File: src/rtl/apb_pkg.sv
// Shared APB definitions: requester FSM states and default bus widths
// common to the master and slave-side modules.
package apb_pkg;

    typedef enum logic [1:0] {
        IDLE   = 2'd0,
        SETUP  = 2'd1,
        ACCESS = 2'd2,
        RESP   = 2'd3
    } apb_state_e;

    localparam int APB_ADDR_WIDTH = 3;
    localparam int APB_DATA_WIDTH = 8;

endpackage

File: src/rtl/apb_timeout_counter.sv
// Counts ACCESS cycles spent waiting on pready. The expired flag is
// combinational so the abort lands on the edge ending the Nth wait cycle.
module apb_timeout_counter #(
    parameter int TIMEOUT_CYCLES = 16
) (
    input  logic clk,
    input  logic rst_n,
    input  logic clear,
    input  logic enable,
    output logic expired
);

    localparam int CW_RAW = $clog2(TIMEOUT_CYCLES + 1);
    localparam int CW     = (CW_RAW < 1) ? 1 : CW_RAW;
    localparam logic [CW-1:0] LIMIT = CW'((TIMEOUT_CYCLES > 0) ? TIMEOUT_CYCLES - 1 : 0);
    localparam logic [CW-1:0] MAXV  = CW'(TIMEOUT_CYCLES);

    logic [CW-1:0] count;

    // Wait-cycle counter: cleared at command acceptance, saturates at the limit
    always_ff @(posedge clk) begin
        if (!rst_n) begin
            count <= '0;
        end else if (clear) begin
            count <= '0;
        end else if (enable && (count < MAXV)) begin
            count <= count + 1'b1;
        end
    end

    // This wait cycle would be the Nth one; zero limit disables the abort
    always_comb begin
        expired = (TIMEOUT_CYCLES > 0) && enable && (count == LIMIT);
    end

endmodule

File: src/rtl/apb_master_module.sv
// APB requester: one host command at a time, SETUP/ACCESS sequencing with
// wait states and timeout, response returned over a valid/ready channel.
module apb_master_module
    import apb_pkg::*;
#(
    parameter int ADDR_WIDTH     = APB_ADDR_WIDTH,
    parameter int DATA_WIDTH     = APB_DATA_WIDTH,
    parameter int TIMEOUT_CYCLES = 16
) (
    input  logic                  pclk,
    input  logic                  preset_n,
    input  logic                  cmd_valid,
    output logic                  cmd_ready,
    input  logic                  cmd_write,
    input  logic [ADDR_WIDTH-1:0] cmd_addr,
    input  logic [DATA_WIDTH-1:0] cmd_wdata,
    output logic                  rsp_valid,
    input  logic                  rsp_ready,
    output logic [DATA_WIDTH-1:0] rsp_rdata,
    output logic                  rsp_err,
    output logic                  rsp_timeout,
    output logic                  psel_x,
    output logic                  penable,
    output logic                  pwrite,
    output logic [ADDR_WIDTH-1:0] paddr,
    output logic [DATA_WIDTH-1:0] pwdata,
    input  logic [DATA_WIDTH-1:0] prdata,
    input  logic                  pready,
    input  logic                  pslverr
);

    apb_state_e state;
    logic       handshake;
    logic       wait_cycle;
    logic       expired;

    // Command acceptance only in IDLE and never while reset is asserted
    always_comb begin
        cmd_ready  = (state == IDLE) && preset_n;
        handshake  = cmd_valid && cmd_ready;
        wait_cycle = (state == ACCESS) && !pready;
    end

    apb_timeout_counter #(
        .TIMEOUT_CYCLES (TIMEOUT_CYCLES)
    ) u_timeout (
        .clk     (pclk),
        .rst_n   (preset_n),
        .clear   (handshake),
        .enable  (wait_cycle),
        .expired (expired)
    );

    // Transfer FSM with registered bus and response outputs
    always_ff @(posedge pclk) begin
        if (!preset_n) begin
            state       <= IDLE;
            psel_x      <= 1'b0;
            penable     <= 1'b0;
            pwrite      <= 1'b0;
            paddr       <= '0;
            pwdata      <= '0;
            rsp_valid   <= 1'b0;
            rsp_rdata   <= '0;
            rsp_err     <= 1'b0;
            rsp_timeout <= 1'b0;
        end else begin
            case (state)
                IDLE: begin
                    if (handshake) begin
                        paddr   <= cmd_addr;
                        pwrite  <= cmd_write;
                        pwdata  <= cmd_write ? cmd_wdata : '0;
                        psel_x  <= 1'b1;
                        penable <= 1'b0;
                        state   <= SETUP;
                    end
                end
                SETUP: begin
                    penable <= 1'b1;
                    state   <= ACCESS;
                end
                ACCESS: begin
                    if (pready) begin
                        rsp_rdata   <= (!pwrite && !pslverr) ? prdata : '0;
                        rsp_err     <= pslverr;
                        rsp_timeout <= 1'b0;
                        rsp_valid   <= 1'b1;
                        psel_x      <= 1'b0;
                        penable     <= 1'b0;
                        state       <= RESP;
                    end else if (expired) begin
                        rsp_rdata   <= '0;
                        rsp_err     <= 1'b1;
                        rsp_timeout <= 1'b1;
                        rsp_valid   <= 1'b1;
                        psel_x      <= 1'b0;
                        penable     <= 1'b0;
                        state       <= RESP;
                    end
                end
                RESP: begin
                    if (rsp_ready) begin
                        rsp_valid <= 1'b0;
                        state     <= IDLE;
                    end
                end
                default: state <= IDLE;
            endcase
        end
    end

endmodule

File: config.mk
export PLATFORM = ihp-sg13g2
export DESIGN_NAME = apb_master_module
export DESIGN_NICKNAME = d
export VERILOG_FILES = /design/src/rtl/apb_pkg.sv /design/src/rtl/apb_timeout_counter.sv /design/src/rtl/apb_master_module.sv
export SDC_FILE = /design/constraint.sdc
export NUM_CORES = 1
export LEC_CHECK = 0
export BUFFER_PORTS_ARGS = -buffer_cell sg13g2_buf_2
export CORE_MARGIN = 30
export CORE_UTILIZATION = 50
export DETAILED_ROUTE_END_ITERATION = 10
export PLACE_DENSITY = 0.89
export SLEW_MARGIN = 30
export SYNTH_ARGS = -nofsm -noshare
export SYNTH_HDL_FRONTEND = slang
export SYNTH_SLANG_ARGS = --single-unit
export TNS_END_PERCENT = 30
File: constraint.sdc
create_clock -name pclk -period 1.7 [get_ports pclk]
set_clock_uncertainty 0.1 [all_clocks]
set_input_delay 0.085 -clock pclk [delete_from_list [all_inputs] [get_ports pclk]]
set_output_delay 0.085 -clock pclk [all_outputs]
set_load 0.005 [all_outputs]
Yosys cells after proc, flatten, opt, wreduce, memory -nomap -nowiden
Cells that the tools add are included.
- bits of input ports: 26
- register bits after elaboration: 32
- word-level logic and storage cells: 63
- bitwise operators: 1
- reduce and logical (&&, ||, !) cells: 21
- $lt $le $gt $ge: 1
- $add $sub $neg: 1
- mux-type cells: 21
- eq/ne operators: 7
- operators with widths (cell ; count):
    8-bit 2-to-1 mux ; 4
    3-bit AND reduction ; 4
    1-bit 2-to-1 mux ; 9
    2-bit 2-to-1 mux ; 4
    2-bit one-hot mux with 4 select lines ; 1
    1-bit logical AND ; 6
    2-bit nonzero test ; 3
    5-bit by 1-bit adder with 5-bit output (second input constant) ; 1
    5-bit by 4-bit equality test with 1-bit output (second input constant) ; 1
    5-bit < comparator (second input constant) ; 1
    2-bit equality test (second input constant) ; 2
    2-bit inequality test (second input constant) ; 2
    1-bit one-hot mux with 2 select lines ; 2
    2-bit AND reduction ; 2
    1-bit logical NOT ; 3
    3-bit inequality test (second input constant) ; 1
    1-bit one-hot mux with 3 select lines ; 1
    3-bit nonzero test ; 1
    2-bit by 1-bit equality test with 1-bit output (second input constant) ; 1
    2-bit logical NOT ; 1
    2-bit OR reduction ; 1
    1-bit NOT ; 1

Depth between registers and ports, before layout
Gate-level depths: netlist (run 1).
- depth after elaboration: 6
- gate-level depth with buffers: 7

Hierarchy
From an unflattened synthesis (run 1), not the netlist that was laid out.
- cells, all modules: 159
- area, all modules: 2765.1 um^2
- modules (own cells, without submodules) (module ; cells an instance ; times used ; area each (um^2) ; seq. area each (um^2)):
    apb_master_module ; 132 ; 1 ; 2309.7 ; 1322.7
    apb_timeout_counter ; 27 ; 1 ; 455.4 ; 244.9

Worst setup path before layout (run 1)
OpenSTA, ideal clock, no wires.
- path type: flip-flop to flip-flop
- start point: register u_timeout.count[2]
- end point: register rsp_rdata[0]
- setup time: 0.127 ns
- cell stages (with the launch flop): 6
- path buffers: 1
- data required time: 1.473 ns
- data arrival time: 0.821 ns
- period minus slack after synthesis: 1.048 ns
- path slack: 0.652 ns
- cells stage by stage: dfrbpq_1 -> nand4_1 -> o21ai_1 -> buf_8 -> nand4_1 -> o21ai_1
- word-level cells in the longest chain between the ends: 4
- ends and longest elaborated chain (what ; RTL line ; text):
    start, declared ; apb_timeout_counter.sv:18 ; logic [CW-1:0] count;
    start signal, assigned ; apb_timeout_counter.sv:27 ; count <= count + 1'b1;
    5-bit by 4-bit equality test with 1-bit output ; apb_timeout_counter.sv:33 ; expired = (TIMEOUT_CYCLES > 0) && enable && (count == LIMIT);
    1-bit logical AND ; apb_timeout_counter.sv:33 ;
    2-bit nonzero test (no line) ; -- ;
    2-bit AND reduction (no line) ; -- ;
    end signal, assigned ; apb_master_module.sv:85 ; rsp_rdata <= (!pwrite && !pslverr) ? prdata : '0;
    end, declared ; apb_master_module.sv:19 ; output logic [DATA_WIDTH-1:0] rsp_rdata,
Every way passes these cells.
A chain may end at the register's enable or synchronous reset.

Worst setup path in the final report (run 1)
- start point: register state[1]
- end point: register pwdata[5]
- word-level cells in the longest chain between the ends: 4
- ends and longest elaborated chain (what ; RTL line ; text):
    start, declared ; apb_master_module.sv:32 ; apb_state_e state;
    start signal, assigned ; apb_master_module.sv:57 ; state <= IDLE;
    start signal, assigned ; apb_master_module.sv:76 ; state <= SETUP;
    start signal, assigned ; apb_master_module.sv:81 ; state <= ACCESS;
    2-bit logical NOT (*) ; apb_master_module.sv:39, apb_master_module.sv:68 ;
    1-bit logical AND ; apb_master_module.sv:39 ; cmd_ready = (state == IDLE) && preset_n;
    1-bit logical AND ; apb_master_module.sv:40 ; handshake = cmd_valid && cmd_ready;
    2-bit AND reduction (no line) (*) ; -- ;
    end signal, assigned ; apb_master_module.sv:73 ; pwdata <= cmd_write ? cmd_wdata : '0;
    end, declared ; apb_master_module.sv:26 ; output logic [DATA_WIDTH-1:0] pwdata,
Every way passes the cells marked *; elsewhere a longest branch is shown, timed or not.

==> impl_metrics.env, run 1 <==
export IMPL_run_status="completed"
export IMPL_clk_latency_ns=0.21
export IMPL_wirelength_um=6720
export IMPL_ys_seq_elements=32
export IMPL_ys_types=27
export IMPL_min_path_type="in2reg"
export IMPL_leakage_uw=0.112
export IMPL_drtIter0Drc=74
export IMPL_max_slew_margin_pct=88.7
export IMPL_rows=19
export IMPL_antenna_found_initial=0
export IMPL_drc_errors=0
export IMPL_die_x_um=134
export IMPL_rsz0062_at_grt="no"
export IMPL_nets=305
export IMPL_p_per_area_nw_per_um2=410
export IMPL_path_max_fanout=8
export IMPL_area_delta_synth_final_pct=41.5
export IMPL_cts_setup_buffers=0
export IMPL_n_fill_cell=247
export IMPL_tightest_slew_ns=0.283
export IMPL_max_vdd_ir_drop_mv=3.34
export IMPL_clock_sinks=32
export IMPL_syn_area_sq_um=2770
export IMPL_taps=0
export IMPL_cts_tree="done"
export IMPL_ioPinCount=52
export IMPL_cts_made_buffers=9
export IMPL_avgSynthCellArea_sq_um=17.2
export IMPL_endpoint_kind="register"
export IMPL_grt_max_degree=9
export IMPL_grt_usage_pct=5.39
export IMPL_drv_fanout=0
export IMPL_ys_warn_count=1
export IMPL_core_area_sq_um=5310
export IMPL_mostFrequentLayoutCell="buf_2"
export IMPL_die_h_um=134
export IMPL_grt_pass1_wl_um=10300
export IMPL_hold_viol=0
export IMPL_drive_above_1_share_pct=22.4
export IMPL_setup_viol=0
export IMPL_viasPerCell=5.32
export IMPL_cp_data_arrival_time_ns=1.55
export IMPL_cap_violations=0
export IMPL_clk_pin_slew_ns=0.04
export IMPL_finalMaxSlewViolations=0
export IMPL_worstPathRequired_ns=1.70
export IMPL_period_share_pct=91.5
export IMPL_final_cells=277
export IMPL_clockBufferDepth=2
export IMPL_ctsRootBufferMaster="buf_4"
export IMPL_synthCells=161
export IMPL_fin_crit_ns=1.55
export IMPL_hpwlAfterDp_um=4920
export IMPL_worstSetupPathType="reg2reg"
export IMPL_placed_cells=245
export IMPL_num_vias=1473
export IMPL_die_area_sq_um=18100
export IMPL_port_buffers=51
export IMPL_grt_pass1_vias=1517
export IMPL_synth_seq_area_share_pct=56.7
export IMPL_grt_remaining_overflow=0
export IMPL_fmax_mhz=643
export IMPL_gp_congestion=0.521
export IMPL_layout_common_cells="51 x buf_2, 32 x dfrbpq_1, 32 x tiehi, 23 x dlygate4sd3_1, 21 x nand2_1"
export IMPL_wl_per_cell_um=24.3
export IMPL_initial_core_util_pct=52.1
export IMPL_ant_nets=0
export IMPL_drtPass1Iterations=4
export IMPL_tns_ns=0
export IMPL_htree_levels=3
export IMPL_cp_start_kind="register"
export IMPL_diodes=0
## critical path, cell delays in order, from the launching register on
cell and delay, ns:
dfrbpq_1 0.20, buf_1 0.13, nor2_1 0.19, and3_1 0.28
nand3_1 0.11, dlygate4sd3_1 0.40, nand2_1 0.04
## layer usage
layer	up-vias	GRT usage [%]	routed length [um]
Metal1	779	-	-
Metal2	647	14.2	3620
Metal3	47	7.94	2780
Metal4	0	0.179	317
Metal5	-	0	0
## final cells by class
cell class	instances	area (sq um)	share of cell area [%]
Sequential cell	32	1570	40.1
Inverter	10	54.4	1.39
Timing Repair Buffer	87	933	23.8
Tie cell	32	232	5.94
Clock buffer	9	131	3.34
Multi-Input combinational cell	107	994	25.4
## path summary, 6_finish.rpt
path | startpoint | end | slack [ns] | cells after the start
max | state[1]$_SDFFE_PN0P_ | pwdata[5]$_SDFFE_PN0P_ | 0.15 | 6
min | rsp_ready | state[0]$_SDFFE_PN0P_ | 0.03 | 4
max reg2reg | state[1]$_SDFFE_PN0P_ | pwdata[5]$_SDFFE_PN0P_ | 0.15 | 6
min reg2reg | rsp_err$_SDFFE_PN0P_ | rsp_err$_SDFFE_PN0P_ | 0.19 | 2
## kinds of logic (layout without fill, tap and decap cells)
group | Yosys count | in the layout | synth area share (%)
other | 1 | 32 | 0.262
AO/OA/AOI/OAI | 29 | 29 | 10.1
flip-flops | 32 | 32 | 56.7
buffers and inverters | 21 | 106 | 7.09
XOR/XNOR | 4 | 4 | 2.10
AND/OR/NAND/NOR | 74 | 74 | 23.8
## sequential cells by signal, summed over array words and instances, names as in the netlist, 2 cells and up
register         cells
u_timeout.count      5
rsp_rdata            8
paddr                3
state                2
pwdata               8
## Yosys cell counts
cell type  number  area share, %
dfrbpq_1       32             57
nand2_1        21            5.5
nand3_1        18            5.9
o21ai_1        17            5.6
inv_1          10            2.0
nor2_1         10            2.6
nand4_1         9            3.5
a21oi_1         8            2.6
and2_1          4            1.3
buf_2           4            1.3
buf_4           3            1.6
nand2b_1        3           0.98
a221oi_1        2            1.0
and3_1          2           0.92
buf_1           2           0.52
buf_8           2            1.7
nor3_1          2           0.66
xnor2_1         2            1.0
xor2_1          2            1.0
a21o_1          1           0.46
a22oi_1         1           0.39
nand3b_1        1           0.46
nor2b_1         1           0.33
nor3_2          1           0.59
nor4_1          1           0.39
or3_2           1           0.52
tiehi           1           0.26
## power breakdown
| part | internal, uW | switching, uW |
|---|---|---|
| combinational | 83.5 | 86.7 |
| clock | 193 | 164 |
| sequential | 1060 | 16.0 |
## stage by stage
stage / power, uW / area (sq um) / setup WS [ns] / utilization, % / hold WS, ns
global placement: 1220 / 3410 / 0.472 / 64.1 / 0.153
floorplan: 1170 / 2990 / 0.652 / - / 0.0713
CTS: 1610 / 3910 / 0.203 / 73.7 / 0.00990
finish: 1610 / 3910 / 0.145 / 73.7 / 0.0303
global route: 1670 / 3910 / 0.0283 / 73.7 / 0.0201
detailed placement: 1220 / 3410 / 0.387 / 64.1 / 0.157
## timing repair
item,4_1_cts,5_1_grt
hold buffers,23,0
resized for setup,0,0
hold endpoints to repair,20,0
No activity file was read; power rests on OpenSTA's default activity.
==> run 2: changes to the inputs <==
CTS_CLUSTER_DIAMETER = 150   (was default)
RECOVER_POWER = 25   (was default)
REMOVE_ABC_BUFFERS = 1   (was default)
==> impl_metrics.env, run 2 (synthesis gave the netlist of run 1 again) <==
export IMPL_diodes=0
export IMPL_gp_congestion=0.530
export IMPL_fmax_mhz=675
export IMPL_grt_remaining_overflow=0
export IMPL_finalMaxSlewViolations=0
export IMPL_grt_pass1_vias=1548
export IMPL_placed_cells=245
export IMPL_hold_path_end="state[1]$_SDFFE_PN0P_"
export IMPL_tightest_slew_ns=0.290
export IMPL_r2r_start="state[0]$_SDFFE_PN0P_"
export IMPL_path_cells="nor2_1 > and3_1 > nand3_1 > dlygate4sd3_1 > nand2_1"
export IMPL_reg_top3="pwdata x8, rsp_rdata x8, u_timeout.count x5"
export IMPL_layout_common_cells="37 x buf_2, 32 x dfrbpq_1, 32 x tiehi, 27 x buf_1, 23 x dlygate4sd3_1"
export IMPL_grt_pass1_wl_um=11500
export IMPL_ctsRootBufferMaster="buf_4"
export IMPL_htree_levels=3
export IMPL_drive_above_1_share_pct=17.3
export IMPL_taps=0
export IMPL_drtPass1Iterations=4
export IMPL_tns_ns=0
export IMPL_mostFrequentLayoutCell="buf_2"
export IMPL_cp_data_arrival_time_ns=1.48
export IMPL_rows=19
export IMPL_ant_nets=0
export IMPL_crit_buf_inv=1
export IMPL_initial_core_util_pct=52.1
export IMPL_clk_latency_ns=0.22
export IMPL_clk_pin_slew_ns=0.04
export IMPL_cp_num_cells=5
export IMPL_nets=305
export IMPL_worstPathRequired_ns=1.70
export IMPL_hold_viol=0
export IMPL_rsz0062_at_grt="no"
export IMPL_die_h_um=134
export IMPL_r2r_slack_ns=0.22
export IMPL_final_cells=277
export IMPL_min_path_type="in2reg"
export IMPL_grt_usage_pct=6.12
export IMPL_hpwlAfterDp_um=4940
export IMPL_n_fill_cell=224
export IMPL_die_area_sq_um=18100
export IMPL_rr_worst_depth=5
export IMPL_die_x_um=134
export IMPL_drc_errors=0
export IMPL_ioPinCount=52
export IMPL_p_per_area_nw_per_um2=417
export IMPL_worst_r2r_endpoint="pwdata[5]$_SDFFE_PN0P_"
export IMPL_path_max_fanout=8
export IMPL_cap_violations=0
export IMPL_setup_viol=0
export IMPL_leakage_uw=0.117
export IMPL_cts_made_buffers=9
export IMPL_period_share_pct=87.2
export IMPL_core_area_sq_um=5310
export IMPL_num_vias=1631
export IMPL_fin_crit_ns=1.48
export IMPL_cp_top_family="simple AND/OR/NAND/NOR gates"
export IMPL_slowest_stage="dlygate4sd3_1"
export IMPL_wirelength_um=8000
export IMPL_drtIter0Drc=191
export IMPL_cp_start_kind="register"
export IMPL_worstSetupPathType="reg2reg"
export IMPL_grt_max_degree=9
export IMPL_ctsResizeCount=0
export IMPL_clockBufferDepth=2
export IMPL_max_stage_delay_ns=0.41
export IMPL_hold_start="rsp_ready"
export IMPL_cts_tree="done"
export IMPL_drv_fanout=0
export IMPL_endpoint_kind="register"
export IMPL_clock_sinks=32
export IMPL_wl_per_cell_um=28.9
export IMPL_run_status="completed"
export IMPL_max_vdd_ir_drop_mv=4.32
export IMPL_port_buffers=51
export IMPL_viasPerCell=5.89
export IMPL_antenna_found_initial=0
export IMPL_area_delta_synth_final_pct=40.6
export IMPL_holdPathStages=3
export IMPL_max_slew_margin_pct=88.4
-- run 2: cell types whose count changed in the layout (fill, tap and decap cells not counted) --
cell   delta
buf_1    +14
buf_2    -14
-- run 2: worst min-delay path, cell delays in order --
cell    delay [ns]
buf_2         0.07
and3_1        0.13
nor3_1        0.04
-- run 2: worst max path at each step --
| stage | end | from | slack, ns |
|---|---|---|---|
| 3_5_place_dp | rsp_rdata[0]$_SDFFE_PN0P_ | state[1]$_SDFFE_PN0P_ | 0.41 |
| 4_1_cts | pwdata[5]$_SDFFE_PN0P_ | state[0]$_SDFFE_PN0P_ | 0.30 |
| 3_3_place_gp | rsp_rdata[2]$_SDFFE_PN0P_ | state[1]$_SDFFE_PN0P_ | 0.50 |
| 6_report | pwdata[5]$_SDFFE_PN0P_ | state[0]$_SDFFE_PN0P_ | 0.22 |
| 5_1_grt | pwdata[5]$_SDFFE_PN0P_ | state[0]$_SDFFE_PN0P_ | 0.15 |
| 2_1_floorplan | psel_x$_SDFFE_PN0P_ | u_timeout.count[2]$_SDFFE_PP0P_ | 0.43 |
-- run 2: per-stage QoR --
step                util, %  hold slack [ns]  power (uW)  cell area, sq um  worst slack, ns
finish                 73.2           0.0502        1620              3890            0.218
floorplan                 -           0.0712        1140              2850            0.427
global route           73.2           0.0494        1680              3890            0.148
CTS                    73.7           0.0312        1610              3910            0.296
detailed placement     64.1            0.157        1220              3410            0.413
global placement       64.1            0.154        1220              3410            0.496
-- run 2: layer usage --
metal | GRT usage, % | vias up | wire, um
Metal3 | 7.66 | 103 | 2760
Metal4 | 0.153 | 7 | 803
Metal5 | 0 | - | 43
Metal1 | - | 778 | -
Metal2 | 17.9 | 743 | 4390
-- run 2: cell type report --
cell class | instances | area [sq um] | area share (%)
clock buffer | 9 | 131 | 3.36
inverter | 10 | 54.4 | 1.40
multi-input combinational | 107 | 994 | 25.6
sequential | 32 | 1570 | 40.3
tie | 32 | 232 | 5.98
timing repair buffer | 87 | 907 | 23.3
-- run 2: repair_timing --
item / 4_1_cts / 5_1_grt
hold endpoints to repair: 21 / 0
hold buffers: 23 / 0
setup buffers: 0 / 0
-- run 2: where the power goes --
| part | switching, uW | internal [uW] | total, uW |
|---|---|---|---|
| Sequential | 17.2 | 1060 | 1080 |
| Combinational | 92.9 | 81.8 | 175 |
| Clock | 175 | 193 | 369 |
==> run 3: changes to the inputs <==
GPL_ROUTABILITY_DRIVEN = 1   (was default)
PLACE_DENSITY = 0.81   (was 0.89)
==> impl_metrics.env, run 3 (synthesis gave the netlist of run 1 again) <==
export IMPL_htree_levels=3
export IMPL_ioPinCount=52
export IMPL_finalMaxSlewViolations=0
export IMPL_area_delta_synth_final_pct=40.3
export IMPL_p_per_area_nw_per_um2=412
export IMPL_tightest_slew_ns=0.302
export IMPL_drtPass1Iterations=4
export IMPL_hold_viol=0
export IMPL_ant_nets=0
export IMPL_cp_start_kind="register"
export IMPL_tns_ns=0
export IMPL_antenna_found_initial=0
export IMPL_fin_crit_ns=1.46
export IMPL_clk_pin_slew_ns=0.04
export IMPL_initial_core_util_pct=52.1
export IMPL_grt_max_degree=9
export IMPL_cap_violations=0
export IMPL_holdWs_ns=0.0241
export IMPL_cts_setup_buffers=0
export IMPL_clock_sinks=32
export IMPL_rows=19
export IMPL_wirelength_um=6300
export IMPL_cp_top_family="simple AND/OR/NAND/NOR gates"
export IMPL_clockBufferDepth=2
export IMPL_r2r_slack_ns=0.24
export IMPL_drc_errors=0
export IMPL_cp_num_cells=5
export IMPL_clk_latency_ns=0.22
export IMPL_die_x_um=134
export IMPL_rsz0062_at_grt="no"
export IMPL_max_vdd_ir_drop_mv=8.26
export IMPL_route_metal3_wl_um=2840
export IMPL_drive_above_1_share_pct=17.4
export IMPL_port_buffers=51
export IMPL_layout_common_cells="37 x buf_2, 32 x dfrbpq_1, 32 x tiehi, 26 x buf_1, 23 x dlygate4sd3_1"
export IMPL_diodes=0
export IMPL_run_status="completed"
export IMPL_wl_per_cell_um=22.8
export IMPL_endpoint_kind="register"
export IMPL_path_max_fanout=8
export IMPL_period_share_pct=85.8
export IMPL_nets=304
export IMPL_reg_top3="pwdata x8, rsp_rdata x8, u_timeout.count x5"
export IMPL_wl_metal4_um=65
export IMPL_max_slew_margin_pct=88.0
export IMPL_grt_remaining_overflow=0
export IMPL_hpwlAfterDp_um=4820
export IMPL_grt_pass1_wl_um=9470
export IMPL_die_area_sq_um=18100
export IMPL_worstPathRequired_ns=1.70
export IMPL_mostFrequentLayoutCell="buf_2"
export IMPL_fmax_mhz=685
export IMPL_grt_usage_pct=4.92
export IMPL_num_vias=1412
export IMPL_setup_ws_ns=0.241
export IMPL_cp_data_arrival_time_ns=1.46
export IMPL_max_stage_delay_ns=0.40
export IMPL_drtIter0Drc=83
export IMPL_rr_worst_depth=5
export IMPL_cts_tree="done"
export IMPL_setup_viol=0
export IMPL_place_ws_ns=0.403
export IMPL_ctsRootBufferMaster="buf_4"
export IMPL_die_h_um=134
export IMPL_leakage_uw=0.115
export IMPL_cts_made_buffers=9
export IMPL_drv_fanout=0
export IMPL_core_area_sq_um=5310
export IMPL_grt_pass1_vias=1454
export IMPL_slowest_stage="dlygate4sd3_1"
export IMPL_crit_buf_inv=1
export IMPL_ctsResizeCount=0
export IMPL_worstSetupPathType="reg2reg"
export IMPL_min_path_type="in2reg"
export IMPL_holdPathStages=3
export IMPL_viasPerCell=5.12
export IMPL_taps=0
export IMPL_path_cells="nor2_1 > and3_1 > nand3_1 > dlygate4sd3_1 > nand2_1"
export IMPL_wl_metal2_um=3390
export IMPL_gp_congestion=0.520
[run 3: routing by layer]
| layer | part of all wire (%) | GRT usage (%) | vias up |
|---|---|---|---|
| Metal2 | 54 | 12.0 | 617 |
| Metal4 | 1.0 | 0 | 0 |
| Metal1 | - | - | 775 |
| Metal5 | 0 | 0 | - |
| Metal3 | 45 | 8.08 | 20 |
[run 3: where the power goes]
group          total [uW]  switching (uW)  internal [uW]
combinational         163            82.3           80.4
sequential           1080            15.0           1060
clock                 358             165            193
[run 3: cell type report]
cell class / instances / area, sq um
repair buffers: 86 / 900
inverters: 10 / 54.4
clock buffers: 9 / 131
multi-input cells: 107 / 994
fillers: 242 / 1430
tie cells: 32 / 232
flip-flops and latches: 32 / 1570
[run 3: worst paths after layout]
kind                             to             startpoint
min           state[1]$_SDFFE_PN0P_              rsp_ready
min reg2reg   paddr[1]$_SDFFE_PN0P_  paddr[1]$_SDFFE_PN0P_
max reg2reg  pwdata[3]$_SDFFE_PN0P_  state[0]$_SDFFE_PN0P_
max          pwdata[3]$_SDFFE_PN0P_  state[0]$_SDFFE_PN0P_
[run 3: what timing repair did]
action	CTS	global route
setup endpoints to repair	0	0
hold buffers	23	0
hold endpoints to repair	20	0
[run 3: worst register-to-register path, stage delays in order, from the launching register on]
cell	delay [ns]
dfrbpq_1	0.24
nor2_1	0.18
and3_1	0.26
nand3_1	0.13
dlygate4sd3_1	0.40
nand2_1	0.03
[run 3: stage by stage]
stage	util [%]	power, uW	std cells	cell area [sq um]
finish	73.1	1600	276	3880
global route	73.1	1650	276	3880
global placement	64.0	1220	244	3400
CTS	73.5	1610	276	3900
floorplan	-	1140	181	2850
detailed placement	64.0	1220	244	3400
